`config.mk`:
```
export PLATFORM = ihp-sg13g2
export DESIGN_NAME = regfile_write_arbiter
export DESIGN_NICKNAME = d
export VERILOG_FILES = /design/src/rtl/regfile_write_arbiter_pkg.sv /design/src/rtl/regfile_write_arbiter_picker.sv /design/src/rtl/regfile_write_arbiter.sv
export SDC_FILE = /design/constraint.sdc
export NUM_CORES = 1
export LEC_CHECK = 0
export BUFFER_PORTS_ARGS = -buffer_cell sg13g2_buf_2
export CAP_MARGIN = 20
export CORE_MARGIN = 24
export CORE_UTILIZATION = 52
export DETAILED_ROUTE_END_ITERATION = 7
export MAX_ROUTING_LAYER = Metal4
export PLACE_DENSITY = 0.87
export SLEW_MARGIN = 20
export SYNTH_ARGS = -nofsm -noshare
export SYNTH_HDL_FRONTEND = slang
export SYNTH_SLANG_ARGS = --single-unit
export TNS_END_PERCENT = 50
```
`constraint.sdc`:
```
create_clock -name Clock -period 2.85 [get_ports Clock]
set_clock_uncertainty 0.1 [all_clocks]
set_input_delay 0.285 -clock Clock [delete_from_list [all_inputs] [get_ports Clock]]
set_output_delay 0.285 -clock Clock [all_outputs]
set_load 0.05 [all_outputs]
```
`src/rtl/regfile_write_arbiter_pkg.sv`:
```
// Shared register-file geometry and helpers for the regfile write arbiter.
// Consumers import regfile_write_arbiter_pkg::*.
package regfile_write_arbiter_pkg;

    localparam int RF_DATA_W   = 16;
    localparam int RF_ADDR_W   = 4;
    localparam int RF_NUM_REGS = 16;

    localparam int          CNT_W   = 16;
    localparam logic [15:0] CNT_MAX = 16'hFFFF;

    // Requester index `offset` places after `last` in round-robin order over n requesters.
    function automatic logic [1:0] rr_index(input logic [1:0] last, input int offset, input int n);
        int s;
        s = (int'(last) + offset) % n;
        return s[1:0];
    endfunction

endpackage

```
`src/rtl/regfile_write_arbiter_picker.sv`:
```
// Combinational round-robin picker: searches upward from the requester after last_grant.
// Produces a one-hot grant plus its encoded index.
module rr_priority_picker
    import regfile_write_arbiter_pkg::*;
#(
    parameter int NUM_REQ = 2
) (
    input  logic [NUM_REQ-1:0] req,
    input  logic [1:0]         last_grant,
    output logic [NUM_REQ-1:0] gnt,
    output logic [1:0]         gnt_idx
);

    logic       found;
    logic [1:0] idx;

    always_comb begin
        gnt     = '0;
        gnt_idx = '0;
        found   = 1'b0;
        idx     = '0;
        for (int k = 1; k <= NUM_REQ; k++) begin
            idx = rr_index(last_grant, k, NUM_REQ);
            if (!found && req[idx]) begin
                gnt[idx] = 1'b1;
                gnt_idx  = idx;
                found    = 1'b1;
            end
        end
    end

endmodule

```
`src/rtl/regfile_write_arbiter.sv`:
```
// Round-robin arbiter sharing the register_file write port (WR/DA/D) between NUM_REQ
// requesters; write-port outputs are registered one cycle after the transfer.
module regfile_write_arbiter
    import regfile_write_arbiter_pkg::*;
#(
    parameter int DATA_W     = RF_DATA_W,
    parameter int ADDR_W     = RF_ADDR_W,
    parameter int NUM_REQ    = 2,
    parameter bit PROTECT_R0 = 1'b0
) (
    input  logic                      Clock,
    input  logic                      Reset,
    input  logic                      Freeze,
    input  logic [NUM_REQ-1:0]        req_valid,
    input  logic [NUM_REQ*ADDR_W-1:0] req_addr,
    input  logic [NUM_REQ*DATA_W-1:0] req_data,
    output logic [NUM_REQ-1:0]        req_ready,
    output logic                      WR,
    output logic [ADDR_W-1:0]         DA,
    output logic [DATA_W-1:0]         D,
    output logic [1:0]                grant_id,
    output logic [CNT_W-1:0]          conflict_count
);

    // Handshake: a transfer on requester i happens at a rising Clock edge when
    // req_valid[i] & req_ready[i]; requesters hold valid/addr/data stable until then.
    // req_ready is combinational and at most one bit is set.

    logic [NUM_REQ-1:0] req_eligible;
    logic [NUM_REQ-1:0] gnt;
    logic [1:0]         gnt_idx;
    logic               xfer;
    logic               drop_r0;
    logic               lose;
    logic [ADDR_W-1:0]  sel_addr;
    logic [DATA_W-1:0]  sel_data;

    logic [1:0]         last_grant_d, last_grant_q;
    logic               wr_d, wr_q;
    logic [ADDR_W-1:0]  da_d, da_q;
    logic [DATA_W-1:0]  d_d, d_q;
    logic [1:0]         grant_id_d, grant_id_q;
    logic [CNT_W-1:0]   cnt_d, cnt_q;

    assign req_eligible = Freeze ? '0 : req_valid;

    rr_priority_picker #(.NUM_REQ(NUM_REQ)) u_picker (
        .req        (req_eligible),
        .last_grant (last_grant_q),
        .gnt        (gnt),
        .gnt_idx    (gnt_idx)
    );

    always_comb begin
        sel_addr = '0;
        sel_data = '0;
        for (int i = 0; i < NUM_REQ; i++) begin
            if (gnt[i]) begin
                sel_addr = req_addr[i*ADDR_W +: ADDR_W];
                sel_data = req_data[i*DATA_W +: DATA_W];
            end
        end
    end

    assign xfer    = |gnt;
    assign drop_r0 = PROTECT_R0 && (sel_addr == '0);
    assign lose    = !Freeze && |(req_valid & ~gnt);

    // A dropped R0 write still consumes the grant, but leaves DA/D untouched.
    always_comb begin
        last_grant_d = xfer ? gnt_idx : last_grant_q;
        wr_d         = xfer && !drop_r0;
        da_d         = wr_d ? sel_addr : da_q;
        d_d          = wr_d ? sel_data : d_q;
        grant_id_d   = wr_d ? gnt_idx : grant_id_q;
        cnt_d        = cnt_q;
        if (lose && cnt_q != CNT_MAX) begin
            cnt_d = cnt_q + 1'b1;
        end
    end

    always_ff @(posedge Clock or negedge Reset) begin
        if (!Reset) begin
            last_grant_q <= 2'(NUM_REQ - 1);
            wr_q         <= 1'b0;
            da_q         <= '0;
            d_q          <= '0;
            grant_id_q   <= '0;
            cnt_q        <= '0;
        end else begin
            last_grant_q <= last_grant_d;
            wr_q         <= wr_d;
            da_q         <= da_d;
            d_q          <= d_d;
            grant_id_q   <= grant_id_d;
            cnt_q        <= cnt_d;
        end
    end

    assign req_ready      = gnt;
    assign WR             = wr_q;
    assign DA             = da_q;
    assign D              = d_q;
    assign grant_id       = grant_id_q;
    assign conflict_count = cnt_q;

endmodule
```
Word-level counts from Yosys, hierarchy flattened
Cells that the tools add are included.
- register bits: 40
- output and inout bits: 41
- word-level logic and storage cells: 46
- input port bits: 45
- equal/unequal tests: 1
- reductions and logical operators: 9
- bitwise operators: 5
- add/subtract/negate cells: 3
- muxes and demuxes: 18
- $lt $le $gt $ge: 4
- operators by type and width (cell ; number):
    $mux W16 ; 2
    $add A16 B1 Y16 const B ; 1
    $ne A16 B16 Y1 const B ; 1
    $mux W2 ; 5
    $mux W4 ; 2
    $mux W1 ; 7
    $logic_and A1 B1 Y1 ; 5
    $ge A2 B1 Y1 const B ; 2
    $lt A2 B2 Y1 const B ; 2
    $reduce_or A2 Y1 ; 2
    $add A1 B1 Y1 const B ; 2
    $and A1 B1 Y1 const A ; 2
    $and A2 B2 Y2 ; 1
    $demux W1 S1 ; 2
    $logic_not A1 Y1 ; 2
    $not A2 Y2 ; 1
    $or A2 B2 Y2 ; 1

Logic depth before layout (Yosys ltp)
Gate-level depths: netlist of run 1.
- depth in word-level cells: 14
- gate-level depth with buffers: 6
- mapped depth without buffers: 4

Cells and area by module
From an unflattened synthesis of run 1, not the netlist that was laid out.
- cell total of the unflattened synthesis: 216
- area, all modules: 3637.9 sq um
- by module, submodules not included (module ; cells an instance ; seq. area each (sq um) ; area an instance (sq um) ; times used):
    regfile_write_arbiter ; 209 ; 1959.6 ; 3583.4 ; 1
    rr_priority_picker ; 7 ; 0.0 ; 54.4 ; 1

Worst setup path after synthesis of run 1
OpenSTA, ideal clock, no wires.
- path kind: register to register
- from: register cnt_q[0] (netlist: conflict_count[0])
- to: register cnt_q[13] (netlist: conflict_count[13])
- arrival: 1.164 ns
- clock period less this slack: 1.388 ns
- slack: 1.462 ns
- cell stages (with the launch flop): 5
- library setup time: 0.124 ns
- buffers on the path: 0
- required time: 2.626 ns
- cells stage by stage: dfrbpq_1 nand4_1 or2_1 nor4_1 mux2_1
- longest elaborated chain between the ends: 2
- elaborated cells on any way between the ends: 3
- those cells by class: add/sub (1); eq/ne (1); reduce/logical (1)
- ends and longest elaborated chain (element ; line ; RTL):
    from (decl) ; regfile_write_arbiter.sv:43 ; logic [CNT_W-1:0] cnt_d, cnt_q;
    from (signal assigned) ; regfile_write_arbiter.sv:96 ; cnt_q <= cnt_d;
    parallel branches: the longest is 2 deep, another holds $add A16 B1 Y16 ; - ;
Parallel ways; which one is timed is not known.
A chain may end at the register's enable or synchronous reset.

Worst setup path after layout of run 1
- from: register cnt_q[4] (netlist: conflict_count[4])
- to: register cnt_q[10] (netlist: conflict_count[10])
The elaborated chain is that of the path after synthesis.

==> results of run 1 <==
cell usage in the layout, fill, tap and decap left out, drive strengths merged, types with 4 or more instances in the layout:
cell and count:
inv 28, xnor2 4, dfrbpq 39, nand4 7, o21ai 29, nor2 8
a22oi 20, nand3 6, buf 105, mux2 5
layout make-up:
type / instances / area (sq um) / share of cell area, %
Inverter: 27 / 147 / 3.53
Multi-Input combinational cell: 104 / 1110 / 26.7
Clock buffer: 9 / 131 / 3.14
Clock inverter: 1 / 5.44 / 0.131
Tie cell: 1 / 7.26 / 0.174
Sequential cell: 39 / 1910 / 45.9
Timing Repair Buffer: 96 / 849 / 20.4
final timing paths:
kind | to | start | cells past startpoint | slack [ns]
setup / recovery | conflict_count[10] | conflict_count[4] | 4 | 1.44
hold / removal | D[3] | req_data[3] | 3 | 0.17
setup reg to reg | conflict_count[10] | conflict_count[4] | 4 | 1.44
hold reg to reg | conflict_count[7] | conflict_count[7] | 1 | 0.19
max in group asynchronous | conflict_count[8] | Reset | 4 | 1.70
min in group asynchronous | D[15] | Reset | 1 | 0.21
worst min-delay path, cell delays in order:
cell	delay [ns]
buf_2	0.05
a22oi_1	0.05
o21ai_1	0.04
routing by layer:
layer	wire length, um	vias up	share of wire, %
Metal1	-	853	-
Metal2	4680	705	62
Metal3	2790	29	37
Metal5	0	-	0
Metal4	112	0	1.5
sequential cells by signal, summed over array words and instances (netlist names):
register and flops:
grant_id 1, D 16, DA 4, WR 1
conflict_count 16, last_grant_q 1
cell families (layout without fill, tap and decap cells):
family,count (synthesis),count (layout)
other,1,1
flip-flops,39,39
multiplexers,5,5
AO/OA/AOI/OAI,54,54
XOR/XNOR,6,6
buffers and inverters,36,133
AND/OR/NAND/NOR,39,39
stage by stage:
stage,std cells,hold slack [ns]
final,277,0.166
after global routing,277,0.157
after CTS,277,0.158
after detailed placement,267,0.191
after global placement,267,0.179
after floorplan,180,0.201
power breakdown:
part	switching, mW	internal [mW]	total (mW)
clock	0.112	0.117	0.229
sequential	0.0371	0.834	0.871
combinational	0.206	0.0876	0.293
==> results.tsv, run 1 <==
stage	metric	value	unit
hold_path	hp-class	in -> reg	
drt	firstDrtPassIters	4	
critical_path	path_cells	nand4_1, nor3_1, a21o_1, and2_1	
clock_network	cts_setup_buffers	0	
global_route	grt-ovfl-total	0	
synth	synth_xor_area_share	2.69	%
timing	final_hold_viol_count	0	
synth	yosysSeqAreaShare	59.0	%
power_and_ir_drop	p_leak	139	nW
clock_network	cts_buffers	9	
placed_design	hpwl	6440	um
synth	synth_top_area_cell	dfrbpq_1	
timing	rsz0062_at_grt	false	
synth	synth_top_cell_area_share	59.0	%
global_route	grt_max_degree	9	
drt	post-route-drc-count	0	
power_and_ir_drop	total_power	1.39	mW
drt	wire_per_inst	27.4	um
critical_path	required	2.85	ns
clock_network	h-tree-depth	3	
timing	setup_ws	1.44	ns
synth	synth_compound_area_share	16.6	%
clock_network	clock_latency	0.21	ns
clock_network	clock_path_buffers	2	
timing	drv_slew	0	
synth	synth.most_common_cell	dfrbpq_1	
global_route	grt_pass1_wl	11100	um
timing	clock.fmax	0.710	GHz
critical_path	slowest_delay	0.36	ns
placed_design	post-place-ws	1.39	ns
critical_path	start_kind	register	
run	max_cap_viol_count	0	
floorplanning	rows	20	
clock_network	clk_pin_slew_worst_paths	0.04	ns
power_and_ir_drop	p_per_area	335	nW/um^2
synth	synth.distinct_cells	26	
critical_path	critPathKind	reg -> reg	
layout	n_antenna_cell	0	
drt	ant_nets	0	
synth	synth_mux_area_share	2.80	%
clock_network	cts_resized	0	
layout	design_area	4160	sq um
floorplanning	taps	0	
timing	fin_crit_sh	49.5	%
synth	yosys_register_bits	39	
synth	synth_common_cells	dfrbpq_1, o21ai_1, inv_1, a22oi_1, buf_1	
global_route	antenna_found_initial	0	
critical_path	slowest_stage	nand4_1	
synth	syn-num-nets	225	
timing	drv_fanout	0	
critical_path	crit_family	simple AND/OR/NAND/NOR gates	
critical_path	crit_fanout	6	
clock_network	holdBufCountCts	0	
clock_network	cts.sink_count	39	
placed_design	gp_congestion	0.676	
timing	slew_headroom	84.4	%
floorplanning	dieHeight	127	um
layout	nets	323	
global_route	grt_pass1_vias	1620	
synth	synth-simple-area-share	12.2	%
clock_network	cts_tree	built	
timing	fin_crit	1.41	ns
timing	setup_tns	0	ns
layout	area_delta_synth_final	28.4	%
timing	tightest_slew	0.391	ns
synth	synthTopCellsByArea	dfrbpq_1, o21ai_1, a22oi_1	
global_route	grt_util_metal3	8.28	%
floorplanning	fp.dieW	127	um
floorplanning	core_area	5950	sq um
drt	vias	1587	
floorplanning	initial_core_util	54.5	%
drt	via_per_inst	5.73	
run_status	status	completed	
layout	nFillCells	276	
global_route	busiest_layer	Metal2	
global_route	grt_use_metal2	18.6	%
layout	drive_gt1_share	34.7	%
synth	ys_warn_count	1	
global_route	grt.metal4_usage	0	%
floorplanning	io_pins	86	
placed_design	port_buffers	84	
critical_path	critPathCaptureType	register	
critical_path	path_buf_inv	0	
synth	synth-main-ff-cell	dfrbpq_1	
synth	syn_area	3240	sq um
synth	synth_cells	180	
placed_design	postPlaceCellArea	4020	sq um
power_and_ir_drop	ir_worst_vdd	0.00389	V
drt	first_iter_violations	97	
global_route	grt.total_usage	8.89	%
floorplanning	die_area	16100	sq um
timing	setup_viol_count_final	0	
layout	finalCoreUtilization	69.9	%
drt	wl	7580	um
critical_path	cp.arrival	1.41	ns
clock_network	cts_root_buf	buf_4	
synth	synth_comb_area_leader	compound AO/OA/AOI/OAI gates	
synth	avgSynthCellArea	18.0	sq um
Note: power is estimated with default switching activity, not from simulation.
==> run 2: changes to the inputs <==
Settings changed: ABC_AREA from default to 1, CORE_UTILIZATION 52 to 49, PLACE_DENSITY 0.87 to 0.82.
Clock period 2.85 ns to 1.4 ns, I/O delays scaled along.
==> run 2 against run 1 <==
  * The run now ends with negative setup slack unresolved
  * Non-clock buffer count rose by 47
  * Combinational power grew 130%
  * Register-to-register slack got worse by 1.5 ns
  * Cell count is 28% higher
  * Critical endpoint is now conflict_count[9]
  * Largest cell class unchanged
  * Largest power group unchanged
==> results.tsv, run 2 <==
stage	metric	value	unit	change
synth	synth_compound_area_share	9.08	%	-7.5 points
critical_path	rr_endpoint	conflict_count[9]		
synth	synth_cells	208		+16%
synth	synth_comb_area_leader	simple AND/OR/NAND/NOR gates		
floorplanning	die_area	17100	sq um	+6.4%
clock_network	clk_pin_slew_worst_paths	0.04	ns	about the same
clock_network	cts.sink_count	39		unchanged
global_route	grt-ovfl-total	0		unchanged
layout	design_area	4890	sq um	+18%
run	max_cap_viol_count	0		unchanged
drt	first_iter_violations	109		+12%
global_route	grt_pass1_vias	1905		+18%
synth	synthTopCellsByArea	dfrbpq_1, nand2_1, a22oi_1		
timing	fin_crit_sh	107	%	+57 points
drt	wl_metal2	4710	um	+0.51%
synth	synth.most_common_cell	nand2_1		
critical_path	crit_fanout	6		unchanged
placed_design	postPlaceCellArea	4310	sq um	+7.0%
synth	syn_area	3370	sq um	+4.0%
floorplanning	io_pins	86		unchanged
layout	nFillCells	293		+6.2%
layout	n_antenna_cell	0		unchanged
synth	synth_top_cell_area_share	56.7	%	-2.3 points
synth	ys_warn_count	1		unchanged
synth	synth-simple-area-share	26.1	%	+14 points
run_status	violations	negative setup slack		
placed_design	gp_congestion	0.734		+8.5%
critical_path	critPathKind	reg -> reg		
drt	firstDrtPassIters	4		unchanged
timing	rsz0062_at_grt	true		
hold_path	hp-start	req_addr[0]		
placed_design	hpwl	6810	um	+5.7%
drt	ant_nets	0		unchanged
critical_path	r2r-start	conflict_count[1]		
power_and_ir_drop	ir_worst_vdd	0.00502	V	+29%
drt	metal3_length	4150	um	+49%
critical_path	r2r_cells	12		+8
synth	yosys_register_bits	39		unchanged
clock_network	clock_path_buffers	2		unchanged
critical_path	critPathCaptureType	register		
critical_path	start_kind	register		
placed_design	port_buffers	84		unchanged
synth	synth_common_cells	nand2_1, dfrbpq_1, a22oi_1, nand3_1, inv_1		
clock_network	cts_tree	built		
layout	final_common_cell	buf_2		
timing	tightest_slew	0.312	ns	-0.0793 ns
floorplanning	core_area	6550	sq um	+10%
timing	drv_slew	0		unchanged
floorplanning	initial_core_util	51.4	%	-3.0 points
global_route	antenna_found_initial	0		unchanged
hold_path	hold_end	DA[0]		
critical_path	required	1.41	ns	-1.44 ns
drt	vias	1929		+22%
synth	synth_top_area_cell	dfrbpq_1		
hold_path	hp-class	in -> reg		
global_route	grt.total_usage	9.24	%	+0.35 points
synth	synth.distinct_cells	21		-19%
synth	synth-main-ff-cell	dfrbpq_1		
synth	synth_mux_area_share	0	%	-2.8 points
critical_path	reg2reg_setup_slack	-0.09	ns	-1.53 ns
drt	wire_per_inst	25.7	um	-6.3%
timing	holdWs	0.00633	ns	-0.160 ns
timing	final_hold_viol_count	0		unchanged
timing	fin_crit	1.49	ns	+0.0846 ns
synth	yosysSeqAreaShare	56.7	%	-2.3 points
clock_network	clock_latency	0.23	ns	+0.02 ns
synth	synth_xor_area_share	2.15	%	-0.53 points
drt	via_per_inst	5.43		-5.2%
floorplanning	dieHeight	131	um	+3.2%
timing	clock.fmax	0.669	GHz	-5.7%
floorplanning	rows	21		+5.0%
timing	setup_viol_count_final	15		+15
clock_network	cts_root_buf	buf_4		
run_status	status	complete, but fails checks		
timing	setup_ws	-0.0939	ns	-1.53 ns
floorplanning	taps	0		unchanged
synth	avgSynthCellArea	16.2	sq um	-10%
layout	drive_gt1_share	36.1	%	+1.4 points
power_and_ir_drop	p_leak	140	nW	+0.25%
power_and_ir_drop	p_per_area	596	nW/um^2	+78%
global_route	grt_pass1_wl	12500	um	+12%
timing	drv_fanout	0		unchanged
drt	dr_wl_metal4	247	um	+120%
drt	wl	9110	um	+20%
layout	nets	396		+23%
synth	syn-num-nets	253		+12%
hold_path	whs_path_depth	3		unchanged
clock_network	h-tree-depth	3		unchanged
layout	finalCoreUtilization	74.7	%	+4.8 points
floorplanning	fp.dieW	131	um	+3.2%
layout	area_delta_synth_final	45.2	%	
drt	post-route-drc-count	0		unchanged
timing	slew_headroom	87.6	%	+3.2 points
global_route	grt_max_degree	9		unchanged
clock_network	cts_buffers	9		unchanged
layout	layout_common_cells	buf_2, nand2_1, buf_1		
critical_path	cp.arrival	1.50	ns	+0.09 ns
run 2: logic make-up after synthesis:
group | count (synthesis)
AO/OA/AOI/OAI | 29
AND/OR/NAND/NOR | 109
flip-flops | 39
XOR/XNOR | 5
other | 1
buffers and inverters | 25
run 2: worst max path at each step:
stage                        endpoint  cells past startpoint  slack, ns              start
floorplan           conflict_count[9]                     11      -0.30  conflict_count[1]
global placement    conflict_count[4]                     12       0.02  conflict_count[1]
detailed placement  conflict_count[4]                     12      -0.08  conflict_count[3]
CTS                 conflict_count[4]                     12      -0.07  conflict_count[1]
global route        conflict_count[9]                     12      -0.21  conflict_count[1]
finish              conflict_count[9]                     12      -0.09  conflict_count[1]
run 2: area by class of cell:
class,instances,area (sq um),share of cell area (%)
flip-flops and latches,39,1920,39.2
repair buffers,143,1400,28.5
multi-input cells,143,1320,27.0
clock buffers,14,167,3.41
inverters,14,78.0,1.59
tie cells,1,7.26,0.148
clock inverters,1,5.44,0.111
run 2: power by group:
group | internal (mW) | switching (mW)
combinational | 0.229 | 0.436
sequential | 1.67 | 0.0462
clock | 0.278 | 0.256
total | 2.18 | 0.738
run 2: timing repair:
| item | in CTS | in global routing |
|---|---|---|
| gates resized for setup | 8 | 14 |
| setup endpoints to repair | 16 | 17 |
| hold endpoints to repair | 3 | 8 |
| setup buffers | 5 | 1 |
| hold buffers | 3 | 13 |
| pin swaps | 2 | 0 |
run 2: metal layers:
layer,global-route usage [%],vias to the layer above,share of wire [%]
Metal1,-,1002,-
Metal2,15.4,873,52
Metal3,11.5,54,46
Metal4,0.106,0,2.7
Metal5,-,-,0
run 2: stage by stage:
| stage | power [mW] | cells | worst slack (ns) | TNS, ns |
|---|---|---|---|---|
| finish | 2.92 | 355 | -0.0939 | -1.03 |
| global route | 3.03 | 355 | -0.214 | -2.81 |
| floorplan | 2.10 | 208 | -0.297 | -4.31 |
| global placement | 2.33 | 318 | 0.0193 | 0 |
| CTS | 2.89 | 341 | -0.0688 | -0.583 |
| detailed placement | 2.35 | 318 | -0.0750 | -0.631 |
run 2: worst max-delay path: stages (launching register included):
cell and delay [ns]:
dfrbpq_2 0.19, nand2_2 0.06, nor3_2 0.08, nand4_1 0.15, nor3_2 0.11, nand3_1 0.12
nor3_2 0.11, nand3_1 0.10, buf_4 0.11, nand2_2 0.06, buf_2 0.10, nand2_1 0.05
nand2_1 0.03
==> run 3: changes to the inputs <==
Settings changed: CORE_UTILIZATION 49 to 45, PLACE_DENSITY 0.82 to 0.76.
==> run 3 against run 2 <==
  * The run still ends with negative setup slack unresolved
  * Non-clock buffer count up 2
  * Core utilization down 6.5 points
  * Clock power down 3%
  * Hold slack better by 0.0082 ns
  * Sequential cell count unchanged
  * Cell count up 0.56%
  * Sequential power about the same
  * Sequential share of layout area about the same
  * Die area up 5.6%
  * Worst setup slack better by 0.028 ns
==> results.tsv, run 3 (synthesis gave the netlist of run 2 again) <==
stage	metric	value	unit	change
placed_design	place_inst	320		+0.63%
timing	fin_crit_sh	105	%	-2.0 points
timing	drv_slew	0		unchanged
layout	nets	398		+0.51%
critical_path	critPathKind	reg -> reg		
critical_path	start_kind	register		
layout	n_antenna_cell	0		unchanged
floorplanning	io_pins	86		unchanged
drt	highest_layer	Metal4		
critical_path	critPathCaptureType	register		
power_and_ir_drop	ir_worst_vdd	0.00517	V	+2.9%
hold_path	hp-class	in -> reg		
drt	wire_per_inst	23.8	um	-7.1%
floorplanning	initial_core_util	46.9	%	-4.5 points
timing	setup_ws	-0.0658	ns	+0.0281 ns
floorplanning	dieHeight	135	um	+2.8%
clock_network	clk_pin_slew_worst_paths	0.04	ns	about the same
drt	wl	8510	um	-6.6%
global_route	grt_pass1_wl	12300	um	-0.98%
global_route	grt_max_degree	9		unchanged
timing	drv_fanout	0		unchanged
drt	via_per_inst	5.23		-3.7%
timing	rsz0062_at_grt	true		
timing	setup_viol_count_final	14		-1
floorplanning	core_area	7190	sq um	+9.6%
clock_network	cts_root_buf	buf_4		
drt	ant_nets	0		unchanged
layout	drive_gt1_share	37.5	%	+1.5 points
timing	tightest_slew	0.290	ns	-0.0225 ns
layout	nFillCells	353		+20%
global_route	antenna_found_initial	0		unchanged
critical_path	required	1.40	ns	about the same
global_route	grt_pass1_vias	1977		+3.8%
placed_design	post-place-ws	-0.0533	ns	+0.0217 ns
clock_network	h-tree-depth	3		unchanged
drt	post-route-drc-count	0		unchanged
clock_network	cts_buffers	9		unchanged
clock_network	clock_latency	0.22	ns	about the same
drt	dr_wl_metal4	130	um	-47%
layout	final_cells	357		+0.56%
drt	firstDrtPassIters	4		unchanged
critical_path	path_cells	nand2_2, nor3_2, nand4_1, nor3_2, nand3_1, nor3_2, nand3_1, buf_4, nand2_2, buf_8, nand2_2, nand2_1		
drt	vias	1868		-3.2%
critical_path	slowest_stage	dfrbpq_2		
critical_path	crit_fanout	7		+1
layout	multi_input_area	1340	sq um	+1.4%
drt	metal3_length	3990	um	-4.0%
power_and_ir_drop	p_leak	176	nW	+26%
critical_path	slowest_delay	0.19	ns	about the same
clock_network	clock_path_buffers	2		unchanged
global_route	grt.total_usage	8.76	%	-0.48 points
floorplanning	fp.dieW	135	um	+2.8%
layout	area_delta_synth_final	45.2	%	about the same
placed_design	port_buffers	84		unchanged
run_status	violations	negative setup slack		
layout	final_common_cell	buf_2		
critical_path	cp.arrival	1.46	ns	-0.04 ns
placed_design	hpwl	6500	um	-4.5%
drt	wl_metal2	4390	um	-6.8%
timing	clock.fmax	0.682	GHz	+1.9%
power_and_ir_drop	total_power	2.90	mW	-0.65%
clock_network	cts.sink_count	39		unchanged
run	max_cap_viol_count	0		unchanged
layout	layout_common_cells	buf_2, nand2_1, buf_1		
floorplanning	die_area	18100	sq um	+5.6%
timing	final_hold_viol_count	0		unchanged
placed_design	gp_congestion	0.727		-0.86%
timing	fin_crit	1.47	ns	-0.0281 ns
clock_network	cts_tree	built		
timing	slew_headroom	88.4	%	+0.90 points
drt	first_iter_violations	138		+27%
power_and_ir_drop	p_per_area	592	nW/um^2	-0.68%
global_route	grt-ovfl-total	0		unchanged
floorplanning	rows	22		+4.8%
floorplanning	taps	0		unchanged
layout	register_area	1920	sq um	unchanged
run_status	status	complete, but fails checks		
run 3: final cells by class:
cell class	instances	area share [%]
Clock inverter	1	0.111
Clock buffer	14	3.41
Inverter	14	1.63
Multi-Input combinational cell	143	27.4
Tie cell	1	0.148
Sequential cell	39	39.2
Timing Repair Buffer	145	28.1
run 3: what timing repair did:
item,in CTS,in global routing
hold endpoints to repair,9,1
pin swaps,1,0
hold buffers,10,1
setup buffers,10,4
resized for setup,13,13
endpoints found under the setup margin,16,16
run 3: worst paths after layout:
check / to / slack [ns] / cells past startpoint / from
worst max-delay path: conflict_count[4] / -0.07 / 12 / conflict_count[1]
worst min-delay path: DA[3] / 0.01 / 3 / req_addr[3]
worst max register to register: conflict_count[4] / -0.07 / 12 / conflict_count[1]
worst min register to register: D[4] / 0.19 / 2 / D[4]
max in group asynchronous: conflict_count[5] / 0.87 / 2 / Reset
min in group asynchronous: last_grant_q[0] / 0.19 / 2 / Reset
run 3: power by group:
| group | internal (mW) | switching, mW |
|---|---|---|
| combinational | 0.228 | 0.433 |
| clock | 0.277 | 0.242 |
| sequential | 1.67 | 0.0463 |
run 3: per-layer routing:
layer / vias to the layer above / GRT usage, %
Metal1: 1015 / -
Metal2: 820 / 14.7
Metal3: 33 / 10.9
Metal4: 0 / 0.0516
Metal5: - / -
run 3: through the flow:
step | hold WS [ns] | cell area, sq um | util [%] | setup TNS, ns
after CTS | 0.000133 | 4800 | 66.8 | -0.517
final | 0.0145 | 4900 | 68.1 | -0.659
after global routing | 0.000919 | 4900 | 68.1 | -2.35
after global placement | 0.182 | 4350 | 60.5 | -0.0605
after floorplan | 0.137 | 3380 | - | -4.31
after detailed placement | 0.186 | 4350 | 60.5 | -0.520
run 3: critical path, delay by kind of cell (launching register included):
family | cells | cell delay, ns
and+or+nand+nor | 10 | 0.86
DFF | 1 | 0.19
buffers and inverters | 2 | 0.20
